`config.mk`:
```
export PLATFORM = asap7
export DESIGN_NAME = cpu_status_flat
export DESIGN_NICKNAME = d
export VERILOG_FILES = /design/src/rtl/cpu_status_pkg.sv /design/src/rtl/cpu_status_if.sv /design/src/rtl/cpu_nmi_edge.sv /design/src/rtl/cpu_status.sv /design/src/flat_wrapper.sv
export SDC_FILE = /design/constraint.sdc
export NUM_CORES = 1
export LEC_CHECK = 0
export ABC_AREA = 1
export BUFFER_PORTS_ARGS = -buffer_cell BUFx3_ASAP7_75t_R
export CAP_MARGIN = 20
export CORE_UTILIZATION = 40
export CORNER = BC
export CTS_CLUSTER_DIAMETER = 10
export DETAILED_ROUTE_END_ITERATION = 10
export PLACE_DENSITY = 0.85
export SETUP_SLACK_MARGIN = 10.0
export SLEW_MARGIN = 20
export SYNTH_ARGS = -nofsm -noshare
export SYNTH_HDL_FRONTEND = slang
export SYNTH_HIERARCHICAL = 1
export SYNTH_MINIMUM_KEEP_SIZE = 0
export SYNTH_SLANG_ARGS = --single-unit
```
`constraint.sdc`:
```
# times in ps, capacitances in fF
create_clock -name clk -period 170 [get_ports clk]
set_clock_uncertainty 15 [all_clocks]
set_input_delay 34 -clock clk [delete_from_list [all_inputs] [get_ports clk]]
set_output_delay 34 -clock clk [all_outputs]
set_load 5 [all_outputs]
```
`src/rtl/cpu_status_pkg.sv`:
```
// cpu_status_pkg: shared definitions for the 6502 processor status block.
//   - FLAG_* : bit positions of each flag inside the P byte
//   - P_RESET: P as read right after reset (I=1, bits 5/4 read 1)
//   - flags_t: the six stored flags
//   - pack_p : build a P byte from stored flags and a B-bit value
package cpu_status_pkg;

    localparam int FLAG_C = 0;
    localparam int FLAG_Z = 1;
    localparam int FLAG_I = 2;
    localparam int FLAG_D = 3;
    localparam int FLAG_B = 4;
    localparam int FLAG_U = 5;
    localparam int FLAG_V = 6;
    localparam int FLAG_N = 7;

    localparam logic [7:0] P_RESET = 8'h34;

    typedef struct packed {
        logic n;
        logic v;
        logic d;
        logic i;
        logic z;
        logic c;
    } flags_t;

    localparam flags_t FLAGS_RESET = '{n: 1'b0, v: 1'b0, d: 1'b0, i: 1'b1, z: 1'b0, c: 1'b0};

    // Bit 5 always reads 1; bit 4 is supplied by the caller (1 for live P).
    function automatic logic [7:0] pack_p(flags_t f, logic b);
        logic [7:0] p;
        p         = 8'h00;
        p[FLAG_N] = f.n;
        p[FLAG_V] = f.v;
        p[FLAG_U] = 1'b1;
        p[FLAG_B] = b;
        p[FLAG_D] = f.d;
        p[FLAG_I] = f.i;
        p[FLAG_Z] = f.z;
        p[FLAG_C] = f.c;
        return p;
    endfunction

endpackage

```
`src/rtl/cpu_status_if.sv`:
```
// cpu_status_if: bundle between the control unit / ALU (master) and the
// processor status block (slave).
//   master drives: ALU flags, update strobes, BIT, explicit flag writes,
//                  PLP/RTI load, brk_push, sync, interrupt lines, int_ack
//   slave drives : p_out, p_push, carry, decimal, irq_pending, nmi_pending
interface cpu_status_if;
    logic       alu_neg, alu_ov, alu_zero, alu_carry;
    logic       upd_n, upd_v, upd_z, upd_c;
    logic       bit_load;
    logic [7:0] data_in;
    logic       set_c, clr_c, set_i, clr_i, set_d, clr_d, clr_v;
    logic       p_load;
    logic [7:0] p_in;
    logic       brk_push;
    logic       sync;
    logic       irq_n, nmi_n;
    logic       int_ack;
    logic [7:0] p_out, p_push;
    logic       carry, decimal;
    logic       irq_pending, nmi_pending;

    modport master (
        output alu_neg, alu_ov, alu_zero, alu_carry,
        output upd_n, upd_v, upd_z, upd_c, bit_load, data_in,
        output set_c, clr_c, set_i, clr_i, set_d, clr_d, clr_v,
        output p_load, p_in, brk_push, sync, irq_n, nmi_n, int_ack,
        input  p_out, p_push, carry, decimal, irq_pending, nmi_pending
    );

    modport slave (
        input  alu_neg, alu_ov, alu_zero, alu_carry,
        input  upd_n, upd_v, upd_z, upd_c, bit_load, data_in,
        input  set_c, clr_c, set_i, clr_i, set_d, clr_d, clr_v,
        input  p_load, p_in, brk_push, sync, irq_n, nmi_n, int_ack,
        output p_out, p_push, carry, decimal, irq_pending, nmi_pending
    );
endinterface

```
`src/rtl/cpu_nmi_edge.sv`:
```
// cpu_nmi_edge: NMI falling-edge detector and latch.
//   clk, rst   : clock, async active-high reset
//   nmi_n      : active-low NMI, already synchronous to clk
//   int_ack    : interrupt sequence entered, clears the latch
//   nmi_latch  : set by a 1->0 transition of nmi_n, held until int_ack
module cpu_nmi_edge (
    input  logic clk,
    input  logic rst,
    input  logic nmi_n,
    input  logic int_ack,
    output logic nmi_latch
);
    logic prev_q, prev_d;
    logic latch_q, latch_d;
    logic nmi_edge;

    // prev resets to 0, so a line held low across reset release never
    // looks like a falling edge.
    assign nmi_edge = prev_q & ~nmi_n;

    always_comb begin
        prev_d  = nmi_n;
        latch_d = latch_q;
        if (nmi_edge)
            latch_d = 1'b1;   // a new edge beats a same-cycle ack
        else if (int_ack)
            latch_d = 1'b0;
    end

    always_ff @(posedge clk or posedge rst) begin
        if (rst) begin
            prev_q  <= 1'b0;
            latch_q <= 1'b0;
        end else begin
            prev_q  <= prev_d;
            latch_q <= latch_d;
        end
    end

    assign nmi_latch = latch_q;
endmodule

```
`src/rtl/cpu_status.sv`:
```
// cpu_status: 6502 processor status (P) register and interrupt recognition.
//   clk, rst : clock, async active-high reset
//   bus      : cpu_status_if.slave (ALU flags, strobes, PLP load, push byte,
//              carry/decimal feedback, irq/nmi pending)
// Build option: CPU_STATUS_DECIMAL_EN stores the D flag; without it D reads
// 0 and set_d/clr_d/p_in[3] are ignored (2A03-style core).
module cpu_status
    import cpu_status_pkg::*;
(
    input  logic         clk,
    input  logic         rst,
    cpu_status_if.slave  bus
);
    flags_t flags_q, flags_d;
    logic   irq_pending_q, irq_pending_d;
    logic   nmi_pending_q, nmi_pending_d;
    logic   nmi_latch;

    cpu_nmi_edge u_nmi_edge (
        .clk       (clk),
        .rst       (rst),
        .nmi_n     (bus.nmi_n),
        .int_ack   (bus.int_ack),
        .nmi_latch (nmi_latch)
    );

    // Per-flag priority: stack load, explicit set (beats clr), explicit clr,
    // BIT, ALU update, hold.
    always_comb begin
        flags_d = flags_q;

        if (bus.p_load)       flags_d.c = bus.p_in[FLAG_C];
        else if (bus.set_c)   flags_d.c = 1'b1;
        else if (bus.clr_c)   flags_d.c = 1'b0;
        else if (bus.upd_c)   flags_d.c = bus.alu_carry;

        if (bus.p_load)       flags_d.z = bus.p_in[FLAG_Z];
        else if (bus.upd_z)   flags_d.z = bus.alu_zero;

        if (bus.p_load)       flags_d.i = bus.p_in[FLAG_I];
        else if (bus.set_i)   flags_d.i = 1'b1;
        else if (bus.clr_i)   flags_d.i = 1'b0;

        if (bus.p_load)        flags_d.v = bus.p_in[FLAG_V];
        else if (bus.clr_v)    flags_d.v = 1'b0;
        else if (bus.bit_load) flags_d.v = bus.data_in[6];
        else if (bus.upd_v)    flags_d.v = bus.alu_ov;

        if (bus.p_load)        flags_d.n = bus.p_in[FLAG_N];
        else if (bus.bit_load) flags_d.n = bus.data_in[7];
        else if (bus.upd_n)    flags_d.n = bus.alu_neg;

`ifdef CPU_STATUS_DECIMAL_EN
        if (bus.p_load)       flags_d.d = bus.p_in[FLAG_D];
        else if (bus.set_d)   flags_d.d = 1'b1;
        else if (bus.clr_d)   flags_d.d = 1'b0;
`else
        flags_d.d = 1'b0;
`endif
    end

    // Pending flags only move at instruction boundaries. IRQ uses the
    // registered I, so CLI/SEI affect recognition one instruction late.
    always_comb begin
        irq_pending_d = irq_pending_q;
        nmi_pending_d = nmi_pending_q;
        if (bus.int_ack) begin
            irq_pending_d = 1'b0;
            nmi_pending_d = 1'b0;
        end else if (bus.sync) begin
            irq_pending_d = ~bus.irq_n & ~flags_q.i;
            nmi_pending_d = nmi_latch;
        end
    end

    always_ff @(posedge clk or posedge rst) begin
        if (rst) begin
            flags_q       <= FLAGS_RESET;
            irq_pending_q <= 1'b0;
            nmi_pending_q <= 1'b0;
        end else begin
            flags_q       <= flags_d;
            irq_pending_q <= irq_pending_d;
            nmi_pending_q <= nmi_pending_d;
        end
    end

    assign bus.p_out       = pack_p(flags_q, 1'b1);
    assign bus.p_push      = pack_p(flags_q, bus.brk_push);
    assign bus.carry       = flags_q.c;
    assign bus.irq_pending = irq_pending_q;
    assign bus.nmi_pending = nmi_pending_q;

`ifdef CPU_STATUS_DECIMAL_EN
    assign bus.decimal = flags_q.d;
    logic unused_bits;
    assign unused_bits = ^bus.p_in[FLAG_U:FLAG_B];
`else
    assign bus.decimal = 1'b0;
    logic unused_bits;
    assign unused_bits = ^{bus.p_in[FLAG_U:FLAG_D], bus.set_d, bus.clr_d};
`endif
endmodule

```
`src/flat_wrapper.sv`:
```
// flat-port wrapper written by rule: the top's interface ports become plain ports
module cpu_status_flat import cpu_status_pkg::*;
  (clk, rst, bus_alu_neg, bus_alu_ov, bus_alu_zero, bus_alu_carry, bus_upd_n, bus_upd_v, bus_upd_z, bus_upd_c, bus_bit_load, bus_data_in, bus_set_c, bus_clr_c, bus_set_i, bus_clr_i, bus_set_d, bus_clr_d, bus_clr_v, bus_p_load, bus_p_in, bus_brk_push, bus_sync, bus_irq_n, bus_nmi_n, bus_int_ack, bus_p_out, bus_p_push, bus_carry, bus_decimal, bus_irq_pending, bus_nmi_pending);
  cpu_status_if bus_i ();
  input  logic clk;
  input  logic rst;
  input wire logic [$bits(bus_i.alu_neg)-1:0] bus_alu_neg;
  input wire logic [$bits(bus_i.alu_ov)-1:0] bus_alu_ov;
  input wire logic [$bits(bus_i.alu_zero)-1:0] bus_alu_zero;
  input wire logic [$bits(bus_i.alu_carry)-1:0] bus_alu_carry;
  input wire logic [$bits(bus_i.upd_n)-1:0] bus_upd_n;
  input wire logic [$bits(bus_i.upd_v)-1:0] bus_upd_v;
  input wire logic [$bits(bus_i.upd_z)-1:0] bus_upd_z;
  input wire logic [$bits(bus_i.upd_c)-1:0] bus_upd_c;
  input wire logic [$bits(bus_i.bit_load)-1:0] bus_bit_load;
  input wire logic [$bits(bus_i.data_in)-1:0] bus_data_in;
  input wire logic [$bits(bus_i.set_c)-1:0] bus_set_c;
  input wire logic [$bits(bus_i.clr_c)-1:0] bus_clr_c;
  input wire logic [$bits(bus_i.set_i)-1:0] bus_set_i;
  input wire logic [$bits(bus_i.clr_i)-1:0] bus_clr_i;
  input wire logic [$bits(bus_i.set_d)-1:0] bus_set_d;
  input wire logic [$bits(bus_i.clr_d)-1:0] bus_clr_d;
  input wire logic [$bits(bus_i.clr_v)-1:0] bus_clr_v;
  input wire logic [$bits(bus_i.p_load)-1:0] bus_p_load;
  input wire logic [$bits(bus_i.p_in)-1:0] bus_p_in;
  input wire logic [$bits(bus_i.brk_push)-1:0] bus_brk_push;
  input wire logic [$bits(bus_i.sync)-1:0] bus_sync;
  input wire logic [$bits(bus_i.irq_n)-1:0] bus_irq_n;
  input wire logic [$bits(bus_i.nmi_n)-1:0] bus_nmi_n;
  input wire logic [$bits(bus_i.int_ack)-1:0] bus_int_ack;
  output wire logic [$bits(bus_i.p_out)-1:0] bus_p_out;
  output wire logic [$bits(bus_i.p_push)-1:0] bus_p_push;
  output wire logic [$bits(bus_i.carry)-1:0] bus_carry;
  output wire logic [$bits(bus_i.decimal)-1:0] bus_decimal;
  output wire logic [$bits(bus_i.irq_pending)-1:0] bus_irq_pending;
  output wire logic [$bits(bus_i.nmi_pending)-1:0] bus_nmi_pending;
  assign bus_i.alu_neg = bus_alu_neg;
  assign bus_i.alu_ov = bus_alu_ov;
  assign bus_i.alu_zero = bus_alu_zero;
  assign bus_i.alu_carry = bus_alu_carry;
  assign bus_i.upd_n = bus_upd_n;
  assign bus_i.upd_v = bus_upd_v;
  assign bus_i.upd_z = bus_upd_z;
  assign bus_i.upd_c = bus_upd_c;
  assign bus_i.bit_load = bus_bit_load;
  assign bus_i.data_in = bus_data_in;
  assign bus_i.set_c = bus_set_c;
  assign bus_i.clr_c = bus_clr_c;
  assign bus_i.set_i = bus_set_i;
  assign bus_i.clr_i = bus_clr_i;
  assign bus_i.set_d = bus_set_d;
  assign bus_i.clr_d = bus_clr_d;
  assign bus_i.clr_v = bus_clr_v;
  assign bus_i.p_load = bus_p_load;
  assign bus_i.p_in = bus_p_in;
  assign bus_i.brk_push = bus_brk_push;
  assign bus_i.sync = bus_sync;
  assign bus_i.irq_n = bus_irq_n;
  assign bus_i.nmi_n = bus_nmi_n;
  assign bus_i.int_ack = bus_int_ack;
  assign bus_p_out = bus_i.p_out;
  assign bus_p_push = bus_i.p_push;
  assign bus_carry = bus_i.carry;
  assign bus_decimal = bus_i.decimal;
  assign bus_irq_pending = bus_i.irq_pending;
  assign bus_nmi_pending = bus_i.nmi_pending;
  cpu_status u_core (.clk(clk), .rst(rst), .bus(bus_i));
endmodule
```
* Yosys cells after proc, flatten, opt, wreduce, memory -nomap -nowiden
Index checks and enable logic that the tools add are counted.
** Storage, ports and cells
- Output and inout port bits :: 20
- Register bits after elaboration :: 9
- Word-level logic and storage cells :: 43
** Operators by class
- Bitwise operators :: 5
- Reduce and logical (&&, ||, !) cells :: 7
- Mux-type cells :: 22
** Operators by type and width (count)
- $mux W1 :: 22
- $reduce_bool A4 Y1 :: 2
- $reduce_bool A2 Y1 :: 3
- $reduce_bool A3 Y1 :: 2
- $not A1 Y1 :: 3
- $and A1 B1 Y1 :: 2

* Depth between registers and ports, before layout
Gate-level depths: netlist (run 1).
- Depth after elaboration :: 4
- Gate-level depth with buffers :: 5
- Depth with buffers taken out :: 5

* Modules after synthesis
The synthesis (run 1) kept the hierarchy.
** By module, submodules not included
- cpu_status :: instances 1, seq. area each 2.654 um^2, cells an instance 70, area an instance 7.654 um^2
- cpu_nmi_edge :: instances 1, seq. area each 0.758 um^2, cells an instance 6, area an instance 1.035 um^2

* Least setup slack after synthesis (run 1)
No wires, ideal clock.
- Path kind :: flip-flop to output port
- Start :: register u_core.flags_q, in the netlist u_core/bus.carry
- End :: output port bus_p_out[0]
- Slack :: 28.6 ps
- Cell stages (with the launch flop) :: 3
- Arrival time :: 92.4 ps
- Buffers on the path :: 1
- Cells stage by stage :: DFFASRHQNx1 INVx1 BUFx2
** RTL lines
- start: declaration :: line cpu_status.sv:14 : flags_t flags_q, flags_d;
- start signal: assignment :: line cpu_status.sv:82 : flags_q <= flags_d;
- end: declaration :: line flat_wrapper.sv:31 : output wire logic [$bits(bus_i.p_out)-1:0] bus_p_out;
No word-level cell between the ends.

* Worst setup path in the final report (run 1)
- Start :: register u_core.flags_q, in the netlist u_core/bus.carry
- End :: output port bus_p_out[0]
No word-level cell between the ends.

==> results.txt, run 1 <==
----------------------------------------------------
[Timing]
  Setup Viol. Count Final ... 0
  Worst slew margin relative to its limit ... 0.859
  Total negative slack for setup checks ... 0 ps
  Measured slew at the worst slew-check pin ... 45.1 ps
  Fin crit period ... 157 ps
  Number of max-slew violations in the final report ... 0
  Final clock period utilization by the worst path ... 0.921
  Final Hold Fails ... 0
  Unrepaired setup endpoints after global routing ... true
  Highest attainable clock frequency ... 6.39 GHz

[Detailed routing]
  Number of remaining DRC errors ... 0
  Drt first-iter violations ... 6
  Final WL ... 190 µm
  Final routed wire length divided by cell count ... 1.21 µm
  Total via count after detailed routing ... 725
  First-pass iteration count of the detailed router ... 2
  Antenna Violating Nets Remaining ... 0
  Mean number of vias per cell ... 4.62

[Clocking]
  Bufs on Longest Clock Path ... 2
  Setup bufs post-CTS ... 0
  Clock tree from TritonCTS ... done
  H-Tree Depth ... 1
  Clock tree sinks ... 9
  Clock edge transition at the registers on the reported setup and hold paths ... 13 ps
  Buffer type at the clock tree root ... BUFx2_ASAP7_75t_R
  Later-pin clock latency in the skew report ... 28 ps
  Inserted Clock Buffers ... 3

[Yosys]
  Combined area of all synthesized cells ... 8.69 µm²
  Register area share after synthesis ... 0.393
  Async set-reset flop share out of synthesis ... 1.00
  Post-Syn Instances ... 76
  Mean instance size in the synthesized netlist ... 0.114 µm²
  Number of warnings reported in the yosys synthesis log ... 34
  Main synth FF type ... DFFASRHQNx1_ASAP7_75t_R
  Synthesized flop and latch total ... 9
  Distinct cell type count of the synthesized netlist ... 17

[Setup path]
  CP startpoint ... u_core/bus.carry
  Slowest stage cell on the critical path ... DFFASRHQNx1_ASAP7_75t_R
  Buf/Inv on CP ... 2
  Critical Path Fanout Max ... 3
  Slowest stage delay, CP ... 45 ps
  Worst reg2reg path startpoint ... u_core/bus.p_out[6]
  Required time of the critical path ... 121 ps
  Setup crit start kind ... register
  Cells along the critical path ... INVx1 > BUFx3
  Type of element capturing the critical path ... primary output
  Worst EP arrival ... 108 ps
  Cell family with most CP delay ... flip-flops
  Worst setup path category ... reg2out

[Placement]
  Count of input and output buffers ... 40
  Detailed Place HPWL ... 173 µm
  Placer's final routability congestion estimate ... 0.480

[Finish]
  Number of fillers in the final layout ... 124
  Antenna diodes ... 0
  Final-stage net count ... 166
  Utilization of the core after routing ... 0.674
  Area Growth Syn to Fin ... 53.9%
  Fraction of final layout cells sized beyond drive strength 1 ... 0.472
  Commonest non-fill, non-tap cell in the layout ... BUFx3_ASAP7_75t_R
  Top library cells by usage in the layout, fill and taps aside ... BUFx3_ASAP7_75t_R, INVx1_ASAP7_75t_R, TIEHIx1_ASAP7_75t_R, BUFx2_ASAP7_75t_R, DFFASRHQNx1_ASAP7_75t_R

[Global route]
  All-layer global routing usage ... 0.0549
  Total overflow reported by the global router ... 0
  Vias in the first global route ... 790
  Pin count of the biggest net entering global routing ... 9
  Global-route wire length before repair ... 303 µm

[Run]
  Max-capacitance violation count ... 0

[Power and ir drop]
  Cell Pwr Density ... 16900 nW/µm²
  Leakage power of the design ... 6.40 nW
  PnR Total Power ... 0.000225 W
  Largest vdd supply drop ... 4620 µV

[Status]
  Status ... completed

[Floorplanning]
  Die outline area ... 44.4 µm²
  Die Span Y ... 6.66 µm
  Placeable core region ... 19.8 µm²
  Die width ... 6.66 µm
  Initial Utilization ... 0.438
  Std cell rows ... 16
  IO Count ... 60

[Worst hold path]
  Classification of the worst-slack hold path ... in2reg
  Critical hold path startpoint ... bus_p_in[7]

----------------------------------------------------
layer usage:
metal,vias up,wire [µm],track usage
M1,293,-,-
M2,350,52,0.0875
M3,55,87,0.0996
M4,27,33,0.0505
M5,0,17,0.0378
M6,0,0,0
M7,-,0,0
power by group:
part	internal (W)	switching [W]	leakage (nW)
Clock	0.0000311	0.0000276	0.174
Combinational	0.0000417	0.0000509	5.18
Sequential	0.0000695	0.00000444	1.05
Total	0.000142	0.0000830	6.40
synthesized netlist by cell type (2+ instances only):
cell                     instances  area (µm²)
OA21x2_ASAP7_75t_R               2       0.204
BUFx2_ASAP7_75t_R               13       0.948
NAND2x1_ASAP7_75t_R              6       0.525
OAI21x1_ASAP7_75t_R              4       0.467
TIEHIx1_ASAP7_75t_R              2      0.0875
AO21x1_ASAP7_75t_R               2       0.175
AOI21x1_ASAP7_75t_R              6       0.700
NOR2x1_ASAP7_75t_R               8       0.700
INVx2_ASAP7_75t_R                2       0.117
DFFASRHQNx1_ASAP7_75t_R          9        3.41
INVx1_ASAP7_75t_R               16       0.700
logic make-up after synthesis:
kind of cell	count (synthesis)	synth area share
flops	9	0.393
compound gates	16	0.211
simple gates	16	0.161
other cells	3	0.0151
buf+inv	32	0.220
metrics by stage:
| step | worst slack [ps] | area, µm² | hold slack [ps] | std cells |
|---|---|---|---|---|
| finish | 13.5 | 13.4 | 1.52 | 157 |
| global route | 8.18 | 13.4 | 0.232 | 157 |
| CTS | 12.5 | 13.2 | 0.392 | 155 |
| detailed placement | 44.9 | 12.6 | 19.3 | 146 |
| global placement | 45.1 | 12.6 | 18.1 | 146 |
| floorplan | 28.6 | 9.21 | 5.89 | 88 |
repair_timing:
| action | 4_1_cts | 5_1_grt |
|---|---|---|
| setup endpoints to repair | 0 | 5 |
| hold endpoints to repair | 11 | 2 |
| hold buffers | 5 | 2 |
| gates resized for setup | 0 | 1 |
final cells by class:
cell class,instances,area (µm²),share of cell area
repair buffers,47,4.01,0.300
flip-flops and latches,9,3.41,0.255
well taps,32,0.933,0.0698
multi-input cells,32,3.24,0.242
inverters,18,0.831,0.0622
clock buffers,4,0.292,0.0218
tie cells,15,0.656,0.0491
tightest hold or removal path, cell delays in order:
cell	delay, ps
BUFx3_ASAP7_75t_R	10
NOR2x1_ASAP7_75t_R	7
AOI21x1_ASAP7_75t_R	6
state kept, by name (all words and copies together), names as in the netlist:
register	flops
u_core/bus.carry	1
u_core/bus.irq_pending	1
u_core/bus.nmi_pending	1
u_core/bus.p_out	4
u_core/u_nmi_edge/nmi_latch	1
u_core/u_nmi_edge/prev_q	1
worst paths after layout:
kind,endpoint,slack [ps],cells past startpoint
max,bus_p_out[0],13,2
min,u_core/bus.p_out[7],2,3
max reg2reg,u_core/bus.p_out[6],56,5
min reg2reg,u_core/u_nmi_edge/nmi_latch,20,1
max in group asynchronous,u_core/bus.p_out[2],103,3
min in group asynchronous,u_core/bus.p_out[7],10,3
(Power assumes the default switching activity.)
==> inputs of run 2 (changes only) <==
--- a/config.mk
+++ b/config.mk
@@ -5,14 +5,13 @@
 export SDC_FILE = /design/constraint.sdc
 export NUM_CORES = 1
 export LEC_CHECK = 0
-export ABC_AREA = 1
 export BUFFER_PORTS_ARGS = -buffer_cell BUFx3_ASAP7_75t_R
 export CAP_MARGIN = 20
 export CORE_UTILIZATION = 40
 export CORNER = BC
 export CTS_CLUSTER_DIAMETER = 10
 export DETAILED_ROUTE_END_ITERATION = 10
-export PLACE_DENSITY = 0.85
+export PLACE_DENSITY = 0.87
 export SETUP_SLACK_MARGIN = 10.0
 export SLEW_MARGIN = 20
 export SYNTH_ARGS = -nofsm -noshare
==> constraint.sdc (replaced) <==
# times in ps, capacitances in fF
create_clock -name clk -period 170 [get_ports clk]
set_clock_uncertainty 15 [all_clocks]
set_input_delay 34 -clock clk [delete_from_list [all_inputs] [get_ports clk]]
set_output_delay 34 -clock clk [all_outputs]
set_load 10 [all_outputs]
==> run 2 against run 1 <==
Clock power decreased by 1%. First-iteration DRC count up 17%. Critical path depth is the same. Total power is 11% higher. Die area is 5.5% lower. Core utilization increased by 1.1 points. Combinational power increased by 28%. Sequential cell count stayed put.
==> results.txt, run 2 <==
----------------------------------------------------
[Run]
  Max-capacitance violation count ... 0

[Power and ir drop]
  Net Sw Power ... 0.000102 W
  Internal ... 0.000147 W
  Logic gate share of total power ... 0.476
  Cell Pwr Density ... 19000 nW/µm²
  Switching part of the total power ... 0.410
  Leakage power of the design ... 6.64 nW
  Share of total power in the clock network ... 0.233
  Fraction of power consumed by sequential logic ... 0.291
  Largest vdd supply drop ... 5230 µV
  PnR Total Power ... 0.000249 W

[Floorplanning]
  Std cell rows ... 16
  Placeable core region ... 19.1 µm²
  Die width ... 6.47 µm
  Die Span Y ... 6.47 µm
  Initial Utilization ... 0.418
  IO Count ... 60
  Die outline area ... 41.9 µm²

[Setup path]
  Termination of the worst setup path ... bus_carry
  Setup crit start kind ... register
  Type of element capturing the critical path ... primary output
  Slowest stage delay, CP ... 46 ps
  Worst reg2reg path startpoint ... u_core/bus.p_out[2]
  Register-to-Register Path Depth ... 4
  Critical Path Fanout Max ... 3
  Slowest stage cell on the critical path ... DFFASRHQNx1_ASAP7_75t_R
  Worst setup path category ... reg2out
  Cells along the critical path ... INVx2 > BUFx3
  Terminus of the critical flop-to-flop path ... u_core/bus.p_out[2]
  Slack of the worst reg-to-reg path ... 42 ps
  Required time of the critical path ... 121 ps
  Worst EP arrival ... 108 ps
  CP startpoint ... u_core/bus.carry

[Placement]
  Placer's final routability congestion estimate ... 0.484
  Count of input and output buffers ... 40
  Detailed Place HPWL ... 163 µm
  Dpl cells ... 138

[Clocking]
  Clock edge transition at the registers on the reported setup and hold paths ... 13 ps
  Count of instances resized after the clock tree is built ... 0
  Later-pin clock latency in the skew report ... 28 ps
  Clock tree sinks ... 9
  Clock tree from TritonCTS ... done
  Buffer type at the clock tree root ... BUFx2_ASAP7_75t_R
  Inserted Clock Buffers ... 3
  Bufs on Longest Clock Path ... 2
  H-Tree Depth ... 1

[Timing]
  Setup Viol. Count Final ... 0
  Fin crit period ... 157 ps
  Number of max-slew violations in the final report ... 0
  Final clock period utilization by the worst path ... 0.923
  Total negative slack for setup checks ... 0 ps
  Highest attainable clock frequency ... 6.37 GHz
  Unrepaired setup endpoints after global routing ... true
  Worst slew margin relative to its limit ... 0.860
  Final Hold Fails ... 0
  Measured slew at the worst slew-check pin ... 44.9 ps
  Minimum hold slack ... 1.80 ps

[Yosys]
  Cell types with the largest area share after synthesis ... DFFASRHQNx1_ASAP7_75t_R, BUFx2_ASAP7_75t_R, NOR2x1_ASAP7_75t_R
  Async set-reset flop share out of synthesis ... 1.00
  Leading post-synthesis cells by instance count ... BUFx2_ASAP7_75t_R, INVx1_ASAP7_75t_R, DFFASRHQNx1_ASAP7_75t_R
  Synthesized flop and latch total ... 9
  Combined area of all synthesized cells ... 8.00 µm²
  Number of warnings reported in the yosys synthesis log ... 34
  Main synth FF type ... DFFASRHQNx1_ASAP7_75t_R
  Distinct cell type count of the synthesized netlist ... 18
  Biggest area consumer among synthesized cells ... DFFASRHQNx1_ASAP7_75t_R
  Mean instance size in the synthesized netlist ... 0.119 µm²
  Register area share after synthesis ... 0.426
  Cell with the most instances after synthesis ... BUFx2_ASAP7_75t_R
  Share of Yosys cell area claimed by the top area cell type ... 0.426
  Post-Syn Instances ... 67

[Detailed routing]
  First-pass iteration count of the detailed router ... 3
  Total via count after detailed routing ... 684
  Final WL ... 192 µm
  Number of remaining DRC errors ... 0
  Final routed wire length divided by cell count ... 1.27 µm
  Drt first-iter violations ... 7
  Antenna Violating Nets Remaining ... 0
  Mean number of vias per cell ... 4.53

[Global route]
  All-layer global routing usage ... 0.0585
  Global-route wire length before repair ... 298 µm
  Pin count of the biggest net entering global routing ... 8
  Total overflow reported by the global router ... 0
  Vias in the first global route ... 705

[Finish]
  Commonest non-fill, non-tap cell in the layout ... BUFx3_ASAP7_75t_R
  Antenna diodes ... 0
  Fraction of final layout cells sized beyond drive strength 1 ... 0.588
  Area Growth Syn to Fin ... 63.8%
  Final-stage net count ... 160
  Filler-free cell count of the finished design ... 151
  Max FFs per register ... 4
  Top library cells by usage in the layout, fill and taps aside ... BUFx3_ASAP7_75t_R, TIEHIx1_ASAP7_75t_R, DFFASRHQNx1_ASAP7_75t_R, BUFx2_ASAP7_75t_R, NOR2x1_ASAP7_75t_R

[Worst hold path]
  Classification of the worst-slack hold path ... in2reg
  Instance count along the most critical hold path ... 2

[Status]
  Status ... completed

----------------------------------------------------
==> run 2: cell types whose count changed in the layout (fill, tap and decap cells not counted), moves of 3 or more <==
| cell | change |
|---|---|
| AND2x2_ASAP7_75t_R | +3 |
| AOI21x1_ASAP7_75t_R | -6 |
| BUFx2_ASAP7_75t_R | -3 |
| BUFx3_ASAP7_75t_R | +5 |
| INVx1_ASAP7_75t_R | -8 |
| NAND2x1_ASAP7_75t_R | -4 |
| OAI21x1_ASAP7_75t_R | -4 |
| OR3x1_ASAP7_75t_R | +4 |
==> run 2: worst max-delay path: cells and delay by family (launching register included) <==
family	cells	cell delay, ps
buf+inv	2	33
flops	1	46
==> run 2: area by class of cell <==
cell class,instances,area [µm²]
tap,32,0.933
tie,15,0.656
clock buffer,4,0.292
inverter,13,0.685
multi-input combinational,29,2.90
timing repair buffer,49,4.23
sequential,9,3.41
fill,114,6.02
==> run 2: metrics by stage <==
stage	utilization	cell area, µm²	worst slack (ps)
after CTS	0.667	12.8	10.9
after detailed placement	0.632	12.1	39.7
final	0.685	13.1	13.1
after floorplan	-	8.60	16.1
after global placement	0.632	12.1	41.0
after global routing	0.685	13.1	8.92
==> run 2: what timing repair did <==
action / CTS / global route
setup buffers: 1 / 4
hold endpoints to repair: 12 / 0
hold buffers: 4 / 0
endpoints found under the setup margin: 2 / 9
==> run 2: power groups by stage <==
stage                     registers (W)  logic [W]  clock network, W
after global routing          0.0000729   0.000122         0.0000621
final                         0.0000727   0.000119         0.0000580
after global placement        0.0000749   0.000109                 0
after floorplan               0.0000744  0.0000803                 0
after detailed placement      0.0000750   0.000110                 0
after CTS                     0.0000733   0.000114         0.0000588
==> run 2: metal layers <==
metal | up-vias | share of wire | wire length [µm] | GRT usage
M1 | 282 | - | - | -
M2 | 325 | 0.31 | 59 | 0.0958
M3 | 56 | 0.44 | 85 | 0.106
M4 | 21 | 0.14 | 27 | 0.0370
M5 | 0 | 0.099 | 19 | 0.0553
M6 | 0 | 0 | 0 | 0
M7 | - | 0 | 0 | 0
==> run 2: cells by family after synthesis <==
group / synth area share
compound gates: 0.166
buf+inv: 0.195
flops: 0.426
other cells: 0.0164
simple gates: 0.197
==> run 2: worst min-delay path by stage <==
| stage | from | to | slack (ps) |
|---|---|---|---|
| finish | bus_p_in[6] | u_core/bus.p_out[6] | 2 |
| detailed placement | rst | u_core/u_nmi_edge/nmi_latch | 19 |
| floorplan | rst | u_core/u_nmi_edge/nmi_latch | 6 |
| global placement | rst | u_core/u_nmi_edge/nmi_latch | 18 |
| CTS | bus_nmi_n | u_core/u_nmi_edge/prev_q | 1 |
| global route | bus_p_in[6] | u_core/bus.p_out[6] | 0.2 |
==> inputs of run 3 (changes only) <==
--- a/config.mk
+++ b/config.mk
@@ -7,11 +7,11 @@
 export LEC_CHECK = 0
 export BUFFER_PORTS_ARGS = -buffer_cell BUFx3_ASAP7_75t_R
 export CAP_MARGIN = 20
-export CORE_UTILIZATION = 40
+export CORE_UTILIZATION = 37
 export CORNER = BC
 export CTS_CLUSTER_DIAMETER = 10
 export DETAILED_ROUTE_END_ITERATION = 10
-export PLACE_DENSITY = 0.87
+export PLACE_DENSITY = 0.82
 export SETUP_SLACK_MARGIN = 10.0
 export SLEW_MARGIN = 20
 export SYNTH_ARGS = -nofsm -noshare
==> constraint.sdc (replaced) <==
# times in ps, capacitances in fF
create_clock -name clk -period 160 [get_ports clk]
set_clock_uncertainty 15 [all_clocks]
set_input_delay 32 -clock clk [delete_from_list [all_inputs] [get_ports clk]]
set_output_delay 32 -clock clk [all_outputs]
set_load 10 [all_outputs]
==> run 3 against run 2 <==
Critical path depth stayed put. Final area is 7.6% higher. Clock power is 6.9% higher. Critical endpoint unchanged. Core utilization is 2.6 points higher. Die area is 5.6% higher. Register-to-register slack worse by 19 ps. Routed wire length is 3.1% lower. Largest cell class unchanged. Combinational power is 18% higher. Sequential cell count stayed put. Sequential power is 6.1% higher.
==> results.txt, run 3 (synthesis gave the netlist of run 2 again) <==
----------------------------------------------------
[Setup path]
  Slowest stage delay, CP ... 46 ps
  Type of element capturing the critical path ... primary output
  Worst setup path category ... reg2out
  Cells along the critical path ... INVx2 > BUFx6f
  Setup crit start kind ... register
  Slack of the worst reg-to-reg path ... 23 ps
  Critical Path Fanout Max ... 3
  Slowest stage cell on the critical path ... DFFASRHQNx1_ASAP7_75t_R
  Required time of the critical path ... 113 ps
  Worst EP arrival ... 107 ps

[Finish]
  Commonest non-fill, non-tap cell in the layout ... BUFx3_ASAP7_75t_R
  Post-route cell area ... 14.1 µm²
  Max FFs per register ... 4
  Final-stage net count ... 165
  Top library cells by usage in the layout, fill and taps aside ... BUFx3_ASAP7_75t_R, BUFx2_ASAP7_75t_R, TIEHIx1_ASAP7_75t_R, BUFx6f_ASAP7_75t_R, DFFASRHQNx1_ASAP7_75t_R
  Filler-free cell count of the finished design ... 156
  Area Growth Syn to Fin ... 76.1%
  Number of fillers in the final layout ... 112
  Antenna diodes ... 0
  Fraction of final layout cells sized beyond drive strength 1 ... 0.605

[Floorplanning]
  IO Count ... 60
  Die width ... 6.65 µm
  Die outline area ... 44.2 µm²
  Die Span Y ... 6.65 µm
  Placeable core region ... 19.8 µm²
  Initial Utilization ... 0.404
  Std cell rows ... 16

[Power and ir drop]
  Logic gate share of total power ... 0.501
  Internal ... 0.000167 W
  Switching part of the total power ... 0.400
  Net Sw Power ... 0.000112 W
  Largest vdd supply drop ... 5910 µV
  Cell Pwr Density ... 19800 nW/µm²
  Fraction of power consumed by sequential logic ... 0.277
  PnR Total Power ... 0.000279 W
  Share of total power in the clock network ... 0.222
  Leakage power of the design ... 7.62 nW

[Detailed routing]
  Drt first-iter violations ... 7
  First-pass iteration count of the detailed router ... 2
  Total via count after detailed routing ... 726
  Antenna Violating Nets Remaining ... 0
  Final WL ... 186 µm
  Number of remaining DRC errors ... 0
  Mean number of vias per cell ... 4.65
  Final routed wire length divided by cell count ... 1.19 µm

[Clocking]
  Buffer type at the clock tree root ... BUFx2_ASAP7_75t_R
  Inserted Clock Buffers ... 3
  H-Tree Depth ... 1
  Clock tree sinks ... 9
  Clock tree from TritonCTS ... done
  Later-pin clock latency in the skew report ... 28 ps
  Clock edge transition at the registers on the reported setup and hold paths ... 13 ps
  Bufs on Longest Clock Path ... 2

[Global route]
  Pin count of the biggest net entering global routing ... 8
  All-layer global routing usage ... 0.0551
  Vias in the first global route ... 772
  Total overflow reported by the global router ... 0
  Global-route wire length before repair ... 298 µm

[Timing]
  Setup Viol. Count Final ... 0
  Unrepaired setup endpoints after global routing ... true
  Number of max-slew violations in the final report ... 0
  Final Hold Fails ... 0
  Total negative slack for setup checks ... 0 ps
  Final setup slack of the worst path ... 6.14 ps
  Measured slew at the worst slew-check pin ... 45.0 ps
  Fin crit period ... 154 ps
  Final clock period utilization by the worst path ... 0.962
  Highest attainable clock frequency ... 6.50 GHz
  Worst slew margin relative to its limit ... 0.859

[Placement]
  Placed standard-cell area ... 12.1 µm²
  Setup Slack @ Placement ... 32.1 ps
  Count of input and output buffers ... 40
  Detailed Place HPWL ... 157 µm
  Placer's final routability congestion estimate ... 0.482
  Dpl cells ... 138

[Worst hold path]
  Classification of the worst-slack hold path ... in2reg

[Run]
  Max-capacitance violation count ... 0

[Status]
  Status ... completed

----------------------------------------------------
[run 3: final timing paths]
check,from,end,cells after the start
worst min register to register,u_core/u_nmi_edge/prev_q,u_core/u_nmi_edge/nmi_latch,1
worst max register to register,u_core/bus.p_out[6],u_core/bus.p_out[6],5
worst max-delay path,u_core/bus.carry,bus_carry,2
worst min-delay path,bus_p_in[2],u_core/bus.p_out[2],2
min in group asynchronous,rst,u_core/bus.p_out[1],3
max in group asynchronous,rst,u_core/bus.p_out[2],3
[run 3: timing repair]
item	4_1_cts	5_1_grt
endpoints found under the setup margin	11	13
hold buffers	5	3
hold endpoints to repair	12	3
gates resized for setup	14	7
setup buffers	5	1
[run 3: worst max-delay path: cells and delay by family, from the launching register on]
| kind | cells | cell delay [ps] |
|---|---|---|
| flops | 1 | 46 |
| buf+inv | 2 | 32 |
[run 3: power by group through the flow]
stage | Clock, W | Combinational [W] | Sequential (W)
finish | 0.0000620 | 0.000140 | 0.0000771
global route | 0.0000652 | 0.000144 | 0.0000774
CTS | 0.0000619 | 0.000134 | 0.0000771
detailed placement | 0 | 0.000117 | 0.0000796
global placement | 0 | 0.000116 | 0.0000795
floorplan | 0 | 0.0000853 | 0.0000790
[run 3: routing by layer]
metal / GRT usage / up-vias / routed length (µm) / part of all wire
M7: 0 / - / 0 / 0
M6: 0 / 0 / 0 / 0
M5: 0.0477 / 0 / 23 / 0.12
M4: 0.0408 / 22 / 31 / 0.17
M3: 0.0996 / 57 / 74 / 0.40
M2: 0.0886 / 355 / 58 / 0.31
M1: - / 292 / - / -
[run 3: area by class of cell]
cell class	count	area [µm²]	share of cell area
tie cells	15	0.656	0.0465
well taps	32	0.933	0.0662
repair buffers	54	5.22	0.370
clock buffers	4	0.292	0.0207
inverters	13	0.685	0.0486
multi-input cells	29	2.90	0.206
flip-flops and latches	9	3.41	0.242
[run 3: metrics by stage]
stage / hold WS, ps / utilization
after floorplan: 3.89 / -
after global routing: 0.572 / 0.711
after global placement: 16.0 / 0.610
after detailed placement: 17.4 / 0.610
final: 1.49 / 0.711
after CTS: 0.0962 / 0.685
